### config.mk
export PLATFORM = ihp-sg13g2
export DESIGN_NAME = ram_arbiter_flat
export DESIGN_NICKNAME = d
export VERILOG_FILES = /design/src/rtl/ram_arbiter_if.sv /design/src/rtl/ram_arbiter.sv /design/src/flat_wrapper.sv
export SDC_FILE = /design/constraint.sdc
export NUM_CORES = 1
export LEC_CHECK = 0
export BUFFER_PORTS_ARGS = -buffer_cell sg13g2_buf_2
export CAP_MARGIN = 20
export CORE_MARGIN = 20
export CORE_UTILIZATION = 47
export DETAILED_ROUTE_END_ITERATION = 10
export HOLD_SLACK_MARGIN = 0.15
export PLACE_DENSITY = 0.87
export RECOVER_POWER = 100
export SYNTH_ARGS = -nofsm -noshare
export SYNTH_HDL_FRONTEND = slang
export SYNTH_SLANG_ARGS = --single-unit
### constraint.sdc
create_clock -name clk -period 1.35 [get_ports clk]
set_clock_uncertainty 0.15 [all_clocks]
set_input_delay 0.27 -clock clk [delete_from_list [all_inputs] [get_ports clk]]
set_output_delay 0.27 -clock clk [all_outputs]
set_load 0.05 [all_outputs]
### src/rtl/ram_arbiter_if.sv
// Bus bundle for ram_arbiter: CPU port, DMA port, shared RAM strobes and busy.
// slave = arbiter side, master = requesters plus RAM device side.
interface ram_arbiter_if;
  logic        cpu_req;
  logic        cpu_we;
  logic [15:0] cpu_addr;
  logic [15:0] cpu_wdata;
  logic [15:0] cpu_rdata;
  logic        cpu_ack;

  logic        dma_req;
  logic        dma_we;
  logic [15:0] dma_addr;
  logic [15:0] dma_wdata;
  logic [15:0] dma_rdata;
  logic        dma_ack;

  logic [15:0] ram_addr;
  logic [15:0] ram_wdata;
  logic [15:0] ram_rdata;
  logic        ram_we;
  logic        ram_oe;
  logic        busy;

  modport slave (
    input  cpu_req, cpu_we, cpu_addr, cpu_wdata,
    output cpu_rdata, cpu_ack,
    input  dma_req, dma_we, dma_addr, dma_wdata,
    output dma_rdata, dma_ack,
    output ram_addr, ram_wdata, ram_we, ram_oe, busy,
    input  ram_rdata
  );

  modport master (
    output cpu_req, cpu_we, cpu_addr, cpu_wdata,
    input  cpu_rdata, cpu_ack,
    output dma_req, dma_we, dma_addr, dma_wdata,
    input  dma_rdata, dma_ack,
    input  ram_addr, ram_wdata, ram_we, ram_oe, busy,
    output ram_rdata
  );
endinterface

### src/rtl/ram_arbiter.sv
// Two-port (CPU/DMA) arbiter and access sequencer for a single external RAM.
// Define RAM_ARB_RR_EN for round-robin tie-breaking; default is fixed CPU priority.
//
// state  | meaning
// IDLE   | sample requests, latch winner, load wait counter
// ACCESS | RAM strobes held from latches, counter runs down to 0
// DONE   | one-cycle ack to the owner, strobes low
module ram_arbiter #(
  parameter int WAIT_CYCLES = 1
) (
  input  logic          clk,
  input  logic          r,
  ram_arbiter_if.slave  bus
);

  typedef enum logic [1:0] {
    IDLE   = 2'd0,
    ACCESS = 2'd1,
    DONE   = 2'd2
  } state_t;

  localparam logic [3:0] CNT_LOAD = 4'(WAIT_CYCLES - 1);

  state_t      state;
  logic        owner_dma;
  logic [3:0]  cnt;
  logic [15:0] rd_reg;

  logic        any_req;
  logic        prefer_dma;
  logic        grant_dma;
  logic        sel_we;
  logic [15:0] sel_addr;
  logic [15:0] sel_wdata;

`ifdef RAM_ARB_RR_EN
  logic last_dma;
  assign prefer_dma = ~last_dma;
`else
  assign prefer_dma = 1'b0;
`endif

  assign any_req   = bus.cpu_req | bus.dma_req;
  assign grant_dma = bus.dma_req & (~bus.cpu_req | prefer_dma);
  assign sel_we    = grant_dma ? bus.dma_we    : bus.cpu_we;
  assign sel_addr  = grant_dma ? bus.dma_addr  : bus.cpu_addr;
  assign sel_wdata = grant_dma ? bus.dma_wdata : bus.cpu_wdata;

  // Both ports present the shared read register.
  assign bus.cpu_rdata = rd_reg;
  assign bus.dma_rdata = rd_reg;

  // ram_we doubles as the latched write flag for the whole ACCESS phase.
  always_ff @(posedge clk or negedge r) begin
    if (!r) begin
      state         <= IDLE;
      owner_dma     <= 1'b0;
      cnt           <= 4'd0;
      rd_reg        <= 16'h0000;
      bus.ram_addr  <= 16'h0000;
      bus.ram_wdata <= 16'h0000;
      bus.ram_we    <= 1'b0;
      bus.ram_oe    <= 1'b0;
      bus.busy      <= 1'b0;
      bus.cpu_ack   <= 1'b0;
      bus.dma_ack   <= 1'b0;
`ifdef RAM_ARB_RR_EN
      last_dma      <= 1'b1;
`endif
    end else begin
      case (state)
        IDLE: begin
          if (any_req) begin
            owner_dma     <= grant_dma;
            bus.ram_addr  <= sel_addr;
            bus.ram_wdata <= sel_wdata;
            bus.ram_we    <= sel_we;
            bus.ram_oe    <= ~sel_we;
            bus.busy      <= 1'b1;
            cnt           <= CNT_LOAD;
            state         <= ACCESS;
`ifdef RAM_ARB_RR_EN
            last_dma      <= grant_dma;
`endif
          end
        end
        ACCESS: begin
          if (cnt == 4'd0) begin
            if (!bus.ram_we) rd_reg <= bus.ram_rdata;
            bus.ram_we  <= 1'b0;
            bus.ram_oe  <= 1'b0;
            bus.cpu_ack <= ~owner_dma;
            bus.dma_ack <= owner_dma;
            state       <= DONE;
          end else begin
            cnt <= cnt - 4'd1;
          end
        end
        DONE: begin
          bus.cpu_ack <= 1'b0;
          bus.dma_ack <= 1'b0;
          bus.busy    <= 1'b0;
          state       <= IDLE;
        end
        default: state <= IDLE;
      endcase
    end
  end

endmodule

### src/flat_wrapper.sv
// flat-port wrapper written by rule: the top's interface ports become plain ports
module ram_arbiter_flat 
#(
  parameter int WAIT_CYCLES = 1
)
  (clk, r, bus_cpu_req, bus_cpu_we, bus_cpu_addr, bus_cpu_wdata, bus_cpu_rdata, bus_cpu_ack, bus_dma_req, bus_dma_we, bus_dma_addr, bus_dma_wdata, bus_dma_rdata, bus_dma_ack, bus_ram_addr, bus_ram_wdata, bus_ram_we, bus_ram_oe, bus_busy, bus_ram_rdata);
  ram_arbiter_if bus_i ();
  input  logic clk;
  input  logic r;
  input wire logic [$bits(bus_i.cpu_req)-1:0] bus_cpu_req;
  input wire logic [$bits(bus_i.cpu_we)-1:0] bus_cpu_we;
  input wire logic [$bits(bus_i.cpu_addr)-1:0] bus_cpu_addr;
  input wire logic [$bits(bus_i.cpu_wdata)-1:0] bus_cpu_wdata;
  output wire logic [$bits(bus_i.cpu_rdata)-1:0] bus_cpu_rdata;
  output wire logic [$bits(bus_i.cpu_ack)-1:0] bus_cpu_ack;
  input wire logic [$bits(bus_i.dma_req)-1:0] bus_dma_req;
  input wire logic [$bits(bus_i.dma_we)-1:0] bus_dma_we;
  input wire logic [$bits(bus_i.dma_addr)-1:0] bus_dma_addr;
  input wire logic [$bits(bus_i.dma_wdata)-1:0] bus_dma_wdata;
  output wire logic [$bits(bus_i.dma_rdata)-1:0] bus_dma_rdata;
  output wire logic [$bits(bus_i.dma_ack)-1:0] bus_dma_ack;
  output wire logic [$bits(bus_i.ram_addr)-1:0] bus_ram_addr;
  output wire logic [$bits(bus_i.ram_wdata)-1:0] bus_ram_wdata;
  output wire logic [$bits(bus_i.ram_we)-1:0] bus_ram_we;
  output wire logic [$bits(bus_i.ram_oe)-1:0] bus_ram_oe;
  output wire logic [$bits(bus_i.busy)-1:0] bus_busy;
  input wire logic [$bits(bus_i.ram_rdata)-1:0] bus_ram_rdata;
  assign bus_i.cpu_req = bus_cpu_req;
  assign bus_i.cpu_we = bus_cpu_we;
  assign bus_i.cpu_addr = bus_cpu_addr;
  assign bus_i.cpu_wdata = bus_cpu_wdata;
  assign bus_cpu_rdata = bus_i.cpu_rdata;
  assign bus_cpu_ack = bus_i.cpu_ack;
  assign bus_i.dma_req = bus_dma_req;
  assign bus_i.dma_we = bus_dma_we;
  assign bus_i.dma_addr = bus_dma_addr;
  assign bus_i.dma_wdata = bus_dma_wdata;
  assign bus_dma_rdata = bus_i.dma_rdata;
  assign bus_dma_ack = bus_i.dma_ack;
  assign bus_ram_addr = bus_i.ram_addr;
  assign bus_ram_wdata = bus_i.ram_wdata;
  assign bus_ram_we = bus_i.ram_we;
  assign bus_ram_oe = bus_i.ram_oe;
  assign bus_busy = bus_i.busy;
  assign bus_i.ram_rdata = bus_ram_rdata;
  ram_arbiter #(.WAIT_CYCLES(WAIT_CYCLES)) u_core (.clk(clk), .r(r), .bus(bus_i));
endmodule
Yosys cells after proc, flatten, opt, wreduce, memory -nomap -nowiden
Cells that the tools add are included.
- bits in registers: 60
- input port bits: 86
- output and inout bits: 69
- word-level logic and storage cells: 55
- add/subtract/negate cells: 1
- equality and inequality tests: 5
- muxes and demuxes: 20
- bitwise gates (word level): 6
- reductions and logical operators: 12
- operator list (kind ; number):
    $mux 16 ; 2
    $pmux 1 s2 ; 5
    $reduce_and 3->1 ; 3
    $mux 4 ; 2
    $pmux 4 s2 ; 1
    $reduce_and 2->1 ; 4
    $mux 1 ; 7
    $reduce_bool 2->1 ; 3
    $logic_not 4->1 ; 1
    $mux 2 ; 2
    $ne 2x1->1 const B ; 2
    $not 1->1 ; 4
    $pmux 2 s2 ; 1
    $sub 4x1->4 const B ; 1
    $eq 2x1->1 const B ; 1
    $eq 2x2->1 const B ; 1
    $logic_not 2->1 ; 1
    $ne 2x2->1 const B ; 1
    $and 1x1->1 ; 1
    $or 1x1->1 ; 1

Logic depth before layout (Yosys ltp)
Gate-level depths: netlist of run 1.
- depth in word-level cells: 6
- gate-level depth with buffers: 7
- gate-level depth less buffers: 4

Worst setup path after synthesis of run 1
OpenSTA, ideal clock, no wires.
- kind: input -> register
- start: input port bus_dma_req
- end: register, netlist name u_core.bus.ram_addr[10]
- library setup time: 123 ps
- arrival time: 924 ps
- required time: 1077 ps
- path slack: 152 ps
- stages: 5
- path buffers: 2
- path through: nor2b_1 buf_1 buf_2 mux2_1 mux2_1
- cells in the longest elaborated chain, start to end: 2
- elaborated cells between the ends (all ways): 4
- those cells by class: 1 x mux; 2 x bitwise; 1 x reduce/logical
- ends and longest elaborated chain (element ; line ; source):
    from (decl) ; flat_wrapper.sv:16 ; input wire logic [$bits(bus_i.dma_req)-1:0] bus_dma_req;
    $and 1x1->1 or $or 1x1->1 (tied branches) ; ram_arbiter.sv:44, ram_arbiter.sv:43 ;
    $mux 16 or $reduce_and 2->1 (tied branches) ; - ;
Several ways; a longest one is shown, not always the timed one.
A chain may end at the register's enable or synchronous reset.

Final worst setup path of run 1
- start: input port bus_dma_req
- end: register, netlist name u_core.bus.ram_wdata[4]
- cells in the longest elaborated chain, start to end: 2
- elaborated cells between the ends (all ways): 4
- those cells by class: 1 x mux; 2 x bitwise; 1 x reduce/logical
- ends and longest elaborated chain (element ; line):
    $and 1x1->1 or $or 1x1->1 (tied branches) ; ram_arbiter.sv:44, ram_arbiter.sv:43
    $mux 16 or $reduce_and 2->1 (tied branches) ; -
Several ways; a longest one is shown, not always the timed one.

==> run_results.csv, run 1 <==
group,metric,value,unit
floorplan,initial_utilization,0.5005,
cells_and_area,regArea,2939,sq um
cells_and_area,fillers,362,
critical_path,cp.arrival,1390,ps
global_route,track_usage,0.09957,
cells_and_area,final_layout_size_suffix_gt1_frac,0.2505,
floorplan,ios,155,
floorplan,dieArea,20790,sq um
cells_and_area,diodes,0,
clock_tree,clock_latency,330,ps
critical_path,cp-startpoint,"bus_dma_req",
floorplan,taps,0,
critical_path,crit_fanout,8,
critical_path,cpPeakStageDelay,360,ps
drt,dr.pass1.iters,4,
drt,via_per_inst,5.470,
timing,worstMarginPinSlew,256.1,ps
clock_tree,cts_buffers,17,
timing,period_minus_slack,1341,ps
global_route,antenna_found_initial,0,
cells_and_area,multi_input_area,1853,sq um
global_route,grt_first_pass_wirelength,22380,um
cells_and_area,area_delta_synth_final,61.51,%
drt,drc,0,
critical_path,cp.required,1400,ps
timing,setup_slack,8.905,ps
min_path,hp-class,"flip-flop to flip-flop",
placed_design,place_ws,83.16,ps
placed_design,dp_hpwl,9553,um
logic_synthesis,synthesis.nets,299,
clock_tree,root_buffer,"buf_4",
floorplan,die_width,144.2,um
power_and_ir_drop,p_leak,214.3,nW
timing,final-hold-violation-count,0,
clock_tree,cts_tree,"done",
global_route,grt_overflow,0,
clock_tree,cts.sinks,60,
run_status,status,"finished, violations left",
timing,max_slew_margin,0.8979,
min_path,worstHoldStart,"u_core.bus.ram_oe$_DFFE_PN0P_",
drt,wirelength,15150,um
logic_synthesis,syn_area,5100,sq um
power_and_ir_drop,ir_worst_vdd,0.01077,V
floorplan,die_y,144.2,um
clock_tree,cts_resized,0,
timing,tns,0,ps
drt,drt-wirelength-per-cell,31.62,um
critical_path,crit_slowest_cell,"dlygate4sd3_1",
critical_path,setup.worst_path.start_class,"input pin",
clock_tree,cts.clk_slew.worst_paths,30,ps
drt,drt-initial-drc-count,127,
floorplan,fp.coreArea,10190,sq um
job,cap_violations,0,
critical_path,path_class,"input pin to flip-flop",
cells_and_area,nNetsFinal,563,
run_status,violations,"max-fanout violations",
clock_tree,clock_path_buffers,2,
global_route,grt_max_degree,17,
timing,drv_fanout,1,
drt,antenna_left,0,
critical_path,cp_common_cell,"buf_2",
floorplan,rows,26,
critical_path,crit_chain,"dlygate4sd3_1 -> buf_2 -> nor2_1 -> nor2b_1 -> buf_2 -> buf_2 -> mux2_1",
timing,setup_viol,0,
placed_design,port_buffers,154,
logic_synthesis,synth_seq_cells,60,
power_and_ir_drop,powerDensity,1124,nW/um^2
logic_synthesis,synth_cells,213,
timing,slew_viol_final,0,
timing,rsz0062_at_grt,"no",
timing,fmax,745.7,MHz
timing,finalCritPeriodShare,0.9934,
placed_design,gp_congestion,0.6043,
critical_path,r2r-start,"u_core.state[0]$_DFFE_PN0P_",
drt,num_vias,2620,
critical_path,cp-end-kind,"flip-flop",
clock_tree,htreeDepth,4,
logic_synthesis,yosysSeqAreaShare,0.5763,
logic_synthesis,ys_types,23,
global_route,grt_pass1_vias,2851,
logic_synthesis,avgSynthCellArea,23.94,sq um
logic_synthesis,yosys_warnings,1,
## cell usage after synthesis, drive strengths merged
cell	instances	area [sq um]
mux2	81	1481
nor2b	4	39.92
o21ai	9	81.65
and2	1	9.072
nand3	5	45.36
or2	2	18.14
a21o	2	25.40
a22oi	1	10.85
a21oi	1	9.072
inv	4	21.77
nand2b	3	27.22
dfrbpq	60	2939
nand2	5	36.29
buf	27	286.7
nor3	2	18.14
nor2	6	50.80
## what timing repair did
action,CTS,global route
hold buffers,89,0
setup buffers,0,0
hold endpoints to repair,58,0
## per-stage QoR
step	power (mW)	hold slack, ps	util	area [sq um]	cells
floorplan	6.789	107.6	-	5100	213
finish	9.260	152.4	0.8084	8237	479
global placement	7.771	118.9	0.6394	6516	369
detailed placement	7.838	119.8	0.6394	6516	369
global route	9.582	175.3	0.8084	8237	479
CTS	9.470	157.6	0.8227	8383	479
## power breakdown
part,total [mW],internal [mW],switching [mW]
Clock,1.40,0.899,0.504
Combinational,3.97,1.38,2.59
Sequential,3.89,3.55,0.333
Total,9.26,5.83,3.43
## critical path, delay by kind of cell
kind,cells,cell delay (ps)
buffers and inverters,4,750
multiplexers,1,180
AND/OR/NAND/NOR,2,180
## kinds of logic (layout without fill, tap and decap cells)
family | after synthesis | after routing | synth area share
AO/OA/AOI/OAI | 13 | 13 | 0.02489
buffers and inverters | 31 | 297 | 0.06048
flip-flops | 60 | 60 | 0.5763
multiplexers | 81 | 81 | 0.2903
AND/OR/NAND/NOR | 28 | 28 | 0.04803
## cell type report
cell class,count,area share
clock buffer,17,0.04758
clock inverter,4,0.002643
inverter,4,0.002643
multi-input combinational,122,0.2249
sequential,60,0.3568
timing repair buffer,272,0.3654
## final timing paths
path	depth (start not counted)	slack (ps)	to
worst max-delay path	7	9	u_core.bus.ram_wdata[4]$_DFFE_PN0P_
worst min-delay path	2	150	u_core.bus.ram_oe$_DFFE_PN0P_
max in group asynchronous	4	170	u_core.bus.cpu_rdata[3]$_DFFE_PN0P_
worst min register to register	2	150	u_core.bus.ram_oe$_DFFE_PN0P_
min in group asynchronous	2	520	u_core.bus.ram_wdata[15]$_DFFE_PN0P_
worst max register to register	5	70	u_core.bus.cpu_rdata[7]$_DFFE_PN0P_
## state kept, by name, indices dropped and copies added (netlist names), 2 cells and up
register and flops:
u_core.cnt 4, u_core.bus.ram_wdata 16, u_core.state 2, u_core.bus.cpu_rdata 16
u_core.bus.ram_addr 16
## per-layer routing
layer | up-vias | track usage | routed length (um)
Metal1 | 1308 | - | -
Metal2 | 1233 | 0.2617 | 8333
Metal3 | 79 | 0.1465 | 6282
Metal4 | 0 | 0.005042 | 532
Metal5 | - | 0 | 0
## cells in the final DEF (no fill, tap or decap), types with 3 or more instances in the layout
| cell type | synthesis | routed |
|---|---|---|
| nor2_1 | 4 | 4 |
| nand2_1 | 5 | 5 |
| buf_1 | 17 | 89 |
| inv_1 | 4 | 8 |
| nor2b_1 | 3 | 3 |
| mux2_2 | 6 | 6 |
| mux2_1 | 75 | 75 |
| buf_2 | 4 | 90 |
| nand3_1 | 5 | 5 |
| buf_8 | 1 | 20 |
| o21ai_1 | 9 | 9 |
| dlygate4sd3_1 | 0 | 89 |
| nand2b_1 | 3 | 3 |
| dfrbpq_1 | 60 | 60 |
Note: power is estimated with default switching activity, not from simulation.
==> inputs of run 2 (changes only) <==
--- a/config.mk
+++ b/config.mk
@@ -10,6 +10,7 @@
 export CORE_MARGIN = 20
 export CORE_UTILIZATION = 47
 export DETAILED_ROUTE_END_ITERATION = 10
+export GPL_TIMING_DRIVEN = 0
 export HOLD_SLACK_MARGIN = 0.15
 export PLACE_DENSITY = 0.87
 export RECOVER_POWER = 100
==> run_results.csv, run 2 (synthesis gave the netlist of run 1 again) <==
group,metric,value,unit
run_status,status,"finished, violations left",
run_status,violations,"max-fanout violations",
drt,drt-initial-drc-count,213,
drt,drt-wirelength-per-cell,31.77,um
drt,dr.pass1.iters,4,
cells_and_area,final_util,0.8273,
clock_tree,cts.sinks,60,
floorplan,initial_utilization,0.5005,
global_route,antenna_found_initial,0,
placed_design,dp_hpwl,9935,um
timing,setup_viol,0,
floorplan,ios,155,
timing,final-hold-violation-count,0,
power_and_ir_drop,powerDensity,1139,nW/um^2
drt,via_per_inst,5.433,
drt,drc,0,
clock_tree,htreeDepth,4,
drt,antenna_left,0,
min_path,hp-class,"flip-flop to flip-flop",
placed_design,port_buffers,154,
placed_design,dp.cells,384,
critical_path,setup.worst_path.start_class,"input pin",
global_route,grt_max_degree,17,
timing,max_slew_margin,0.8978,
power_and_ir_drop,ir_worst_vdd,0.01230,V
timing,rsz0062_at_grt,"no",
cells_and_area,area_delta_synth_final,65.28,%
timing,finalCritPeriodShare,0.9865,
global_route,track_usage,0.1035,
timing,drv_fanout,1,
floorplan,taps,0,
timing,holdWs,150.5,ps
global_route,grt_overflow,0,
critical_path,rr_worst_depth,6,
critical_path,worst_r2r_endpoint,"u_core.bus.ram_wdata[7]$_DFFE_PN0P_",
placed_design,gp_congestion,0.6176,
cells_and_area,nNetsFinal,583,
power_and_ir_drop,p_leak,201.6,nW
clock_tree,cts_tree,"done",
critical_path,cp-end-kind,"flip-flop",
critical_path,r2r-start,"u_core.state[1]$_DFFE_PN0P_",
critical_path,cp.required,1400,ps
timing,worstMarginPinSlew,256.2,ps
cells_and_area,diodes,0,
critical_path,cp.arrival,1390,ps
cells_and_area,final_cells,499,
floorplan,die_y,144.2,um
timing,period_minus_slack,1332,ps
clock_tree,clock_path_buffers,2,
clock_tree,clock_latency,330,ps
critical_path,cp-startpoint,"bus_dma_req",
drt,num_vias,2711,
floorplan,die_width,144.2,um
critical_path,path_class,"input pin to flip-flop",
timing,fmax,750.9,MHz
clock_tree,cts.clk_slew.worst_paths,30,ps
critical_path,endpoint,"u_core.bus.ram_addr[6]$_DFFE_PN0P_",
job,cap_violations,0,
critical_path,rrSetupSlack,50,ps
cells_and_area,final_common_cell,"buf_1",
cells_and_area,final_layout_size_suffix_gt1_frac,0.2585,
floorplan,fp.coreArea,10190,sq um
clock_tree,cts_buffers,17,
cells_and_area,layout_common_cells,"103 x buf_1, 92 x buf_2, 87 x dlygate4sd3_1",
floorplan,rows,26,
critical_path,crit_fanout,6,
floorplan,dieArea,20790,sq um
timing,slew_viol_final,0,
global_route,grt_first_pass_wirelength,23180,um
global_route,grt_pass1_vias,2925,
clock_tree,root_buffer,"buf_4",
drt,wirelength,15850,um
==> run 2: what timing repair did <==
| action | 4_1_cts | 5_1_grt |
|---|---|---|
| gates cloned | 0 | 0 |
| pin swaps | 0 | 2 |
| gates resized for setup | 6 | 8 |
| hold buffers | 88 | 0 |
| hold endpoints to repair | 55 | 0 |
| setup buffers | 1 | 5 |
| endpoints found under the setup margin | 32 | 40 |
==> run 2: report_power, final <==
part | internal [mW] | switching [mW]
Sequential | 3.56 | 0.335
Clock | 0.899 | 0.506
Combinational | 1.63 | 2.68
==> run 2: per-stage QoR <==
step / power [mW] / area (sq um) / setup WS (ps) / TNS, ps
2_1_floorplan: 6.789 / 5100 / 152.2 / 0
3_3_place_gp: 7.891 / 6497 / -52.87 / -2739
3_5_place_dp: 8.018 / 6621 / -240.8 / -6283
4_1_cts: 9.693 / 8495 / 7.047 / 0
5_1_grt: 9.939 / 8430 / 7.044 / 0
6_report: 9.602 / 8430 / 18.26 / 0
==> run 2: layout make-up <==
| class | count | area [sq um] |
|---|---|---|
| inverter | 4 | 21.77 |
| timing repair buffer | 265 | 2908 |
| multi-input combinational | 122 | 1856 |
| clock inverter | 4 | 21.77 |
| clock buffer | 17 | 391.9 |
| sequential | 60 | 2941 |
| fill | 368 | 1760 |
| buffer | 27 | 288.5 |
==> run 2: layer usage <==
metal,wire length (um),global-route usage
Metal2,8677,0.2707
Metal3,6448,0.1490
Metal4,725,0.01074
Metal5,0,0
==> run 2: worst max-delay path: stages <==
cell	delay (ps)
buf_1	80
nor2b_1	110
buf_2	130
buf_2	130
mux2_1	170
dlygate4sd3_1	380
mux2_1	130
==> run 2: how the worst min path moves through the flow <==
| stage | startpoint | depth (start not counted) | endpoint |
|---|---|---|---|
| after floorplan | u_core.owner_dma$_DFFE_PN0P_ | 1 | u_core.bus.cpu_ack$_DFFE_PN0P_ |
| after global routing | u_core.bus.ram_wdata[9]$_DFFE_PN0P_ | 1 | u_core.bus.ram_wdata[9]$_DFFE_PN0P_ |
| after global placement | u_core.owner_dma$_DFFE_PN0P_ | 1 | u_core.bus.cpu_ack$_DFFE_PN0P_ |
| final | u_core.bus.ram_oe$_DFFE_PN0P_ | 2 | u_core.bus.ram_oe$_DFFE_PN0P_ |
| after CTS | u_core.bus.ram_oe$_DFFE_PN0P_ | 2 | u_core.bus.ram_oe$_DFFE_PN0P_ |
| after detailed placement | u_core.owner_dma$_DFFE_PN0P_ | 1 | u_core.bus.cpu_ack$_DFFE_PN0P_ |
==> inputs of run 3 (changes only) <==
--- a/config.mk
+++ b/config.mk
@@ -5,14 +5,15 @@
 export SDC_FILE = /design/constraint.sdc
 export NUM_CORES = 1
 export LEC_CHECK = 0
-export BUFFER_PORTS_ARGS = -buffer_cell sg13g2_buf_2
+export BUFFER_PORTS_ARGS = -buffer_cell sg13g2_buf_1
 export CAP_MARGIN = 20
 export CORE_MARGIN = 20
-export CORE_UTILIZATION = 47
+export CORE_UTILIZATION = 48
+export CTS_BUF_LIST = sg13g2_buf_4
 export DETAILED_ROUTE_END_ITERATION = 10
 export GPL_TIMING_DRIVEN = 0
 export HOLD_SLACK_MARGIN = 0.15
-export PLACE_DENSITY = 0.87
+export PLACE_DENSITY = 0.89
 export RECOVER_POWER = 100
 export SYNTH_ARGS = -nofsm -noshare
 export SYNTH_HDL_FRONTEND = slang
==> run_results.csv, run 3 (synthesis gave the netlist of run 1 again) <==
group,metric,value,unit
critical_path,crit_fanout,1,
critical_path,crit_slowest_cell,"dlygate4sd3_1",
timing,holdWs,151.5,ps
clock_tree,cts_buffers,17,
run_status,violations,"max-fanout violations",
drt,num_vias,2710,
global_route,grt_overflow,0,
placed_design,dpl_cell_area,6334,sq um
drt,via_per_inst,5.453,
cells_and_area,diodes,0,
cells_and_area,layout_common_cells,"185 x buf_1, 87 x dlygate4sd3_1, 75 x mux2_1",
cells_and_area,stdcell_area,8127,sq um
floorplan,taps,0,
floorplan,die_width,143.1,um
timing,tns,0,ps
min_path,hp-class,"flip-flop to flip-flop",
cells_and_area,area_delta_synth_final,59.34,%
floorplan,rows,26,
placed_design,port_buffers,154,
cells_and_area,final_cells,497,
floorplan,ios,155,
critical_path,cp.required,1360,ps
timing,final-hold-violation-count,0,
drt,drt-wirelength-per-cell,32.15,um
power_and_ir_drop,ir_worst_vdd,0.01319,V
drt,drt-initial-drc-count,189,
timing,setup_viol,0,
floorplan,initial_utilization,0.5052,
critical_path,cp-end-kind,"flip-flop",
clock_tree,cts.sinks,60,
drt,wirelength,15980,um
cells_and_area,final_layout_size_suffix_gt1_frac,0.09658,
drt,antenna_left,0,
clock_tree,cts.clk_slew.worst_paths,40,ps
critical_path,cp.arrival,1340,ps
clock_tree,cts_tree,"done",
power_and_ir_drop,powerDensity,1109,nW/um^2
clock_tree,clock_path_buffers,2,
timing,drv_fanout,1,
timing,max_slew_margin,0.9010,
timing,fmax,750.0,MHz
clock_tree,root_buffer,"buf_4",
run_status,status,"finished, violations left",
global_route,grt_max_degree,17,
floorplan,fp.coreArea,10100,sq um
critical_path,critPathTopFamily,"buffers and inverters",
critical_path,path_class,"input pin to flip-flop",
floorplan,dieArea,20470,sq um
drt,dr.pass1.iters,4,
placed_design,gp_congestion,0.5818,
cells_and_area,final_common_cell,"buf_1",
power_and_ir_drop,p_leak,210.0,nW
clock_tree,clock_latency,280,ps
global_route,track_usage,0.1039,
job,cap_violations,0,
timing,worstMarginPinSlew,248.2,ps
critical_path,cp.buffers_inverters,3,
power_and_ir_drop,report.power.total,9.013,mW
clock_tree,htreeDepth,4,
placed_design,dp.cells,383,
critical_path,setup.worst_path.start_class,"input pin",
critical_path,crit_chain,"dlygate4sd3_1 -> buf_1 -> mux2_1 -> dlygate4sd3_1 -> mux2_1",
drt,drc,0,
cells_and_area,nNetsFinal,581,
floorplan,die_y,143.1,um
critical_path,cpPeakStageDelay,390,ps
timing,finalCritPeriodShare,0.9877,
global_route,grt_first_pass_wirelength,22210,um
timing,period_minus_slack,1333,ps
global_route,grt_pass1_vias,2800,
global_route,antenna_found_initial,0,
timing,slew_viol_final,0,
placed_design,dp_hpwl,9695,um
run 3: cell types whose count changed in the layout (fill, tap and decap cells not counted):
cell / change
buf_4: +18
buf_2: -85
buf_1: +82
dfrbpq_1: -2
dfrbpq_2: +2
buf_8: -16
dlygate4sd2_1: -1
run 3: metal layers:
layer | up-vias | wire, um | track usage
Metal5 | - | 0 | 0
Metal4 | 0 | 719 | 0.008567
Metal1 | 1346 | - | -
Metal2 | 1274 | 8868 | 0.2836
Metal3 | 90 | 6393 | 0.1420
run 3: timing repair:
item	in CTS	in global routing
setup buffers	1	5
endpoints found under the setup margin	32	38
resized for setup	8	10
endpoints found under the hold margin	53	0
hold buffers	87	0
pin swaps	1	1
run 3: worst reg2reg max path: cells and delay by family (launching register included):
family,cells,stage delay (ps)
buffers and inverters,4,370
and+or+nand+nor,3,340
DFF,1,220
muxes,1,140
run 3: worst paths after layout:
check	depth (start not counted)	slack (ps)	startpoint	to
setup / recovery	5	20	bus_dma_addr[0]	u_core.bus.ram_addr[0]$_DFFE_PN0P_
hold / removal	2	150	u_core.bus.cpu_ack$_DFFE_PN0P_	u_core.bus.cpu_ack$_DFFE_PN0P_
setup reg to reg	8	20	u_core.state[0]$_DFFE_PN0P_	u_core.bus.cpu_rdata[6]$_DFFE_PN0P_
hold reg to reg	2	150	u_core.bus.cpu_ack$_DFFE_PN0P_	u_core.bus.cpu_ack$_DFFE_PN0P_
max in group asynchronous	3	420	r	u_core.bus.ram_addr[13]$_DFFE_PN0P_
min in group asynchronous	2	300	r	u_core.bus.cpu_rdata[8]$_DFFE_PN0P_
run 3: per-stage QoR:
step,utilization,setup slack (ps)
2_1_floorplan,-,152.2
3_5_place_dp,0.6274,-283.9
5_1_grt,0.8050,-17.06
4_1_cts,0.7974,4.840
6_report,0.8050,16.58
3_3_place_gp,0.6159,-695.3
run 3: report_power, final:
| part | internal [mW] | switching, mW |
|---|---|---|
| Clock | 0.465 | 0.418 |
| Combinational | 1.60 | 2.64 |
| Sequential | 3.55 | 0.331 |
run 3: final cells by class:
class	instances	area, sq um
Multi-Input combinational cell	122	1856
Timing Repair Buffer	263	2742
Fill cell	334	1969
Clock inverter	4	21.77
Inverter	4	21.77
Clock buffer	17	246.8
Buffer	27	293.9
Sequential cell	60	2945
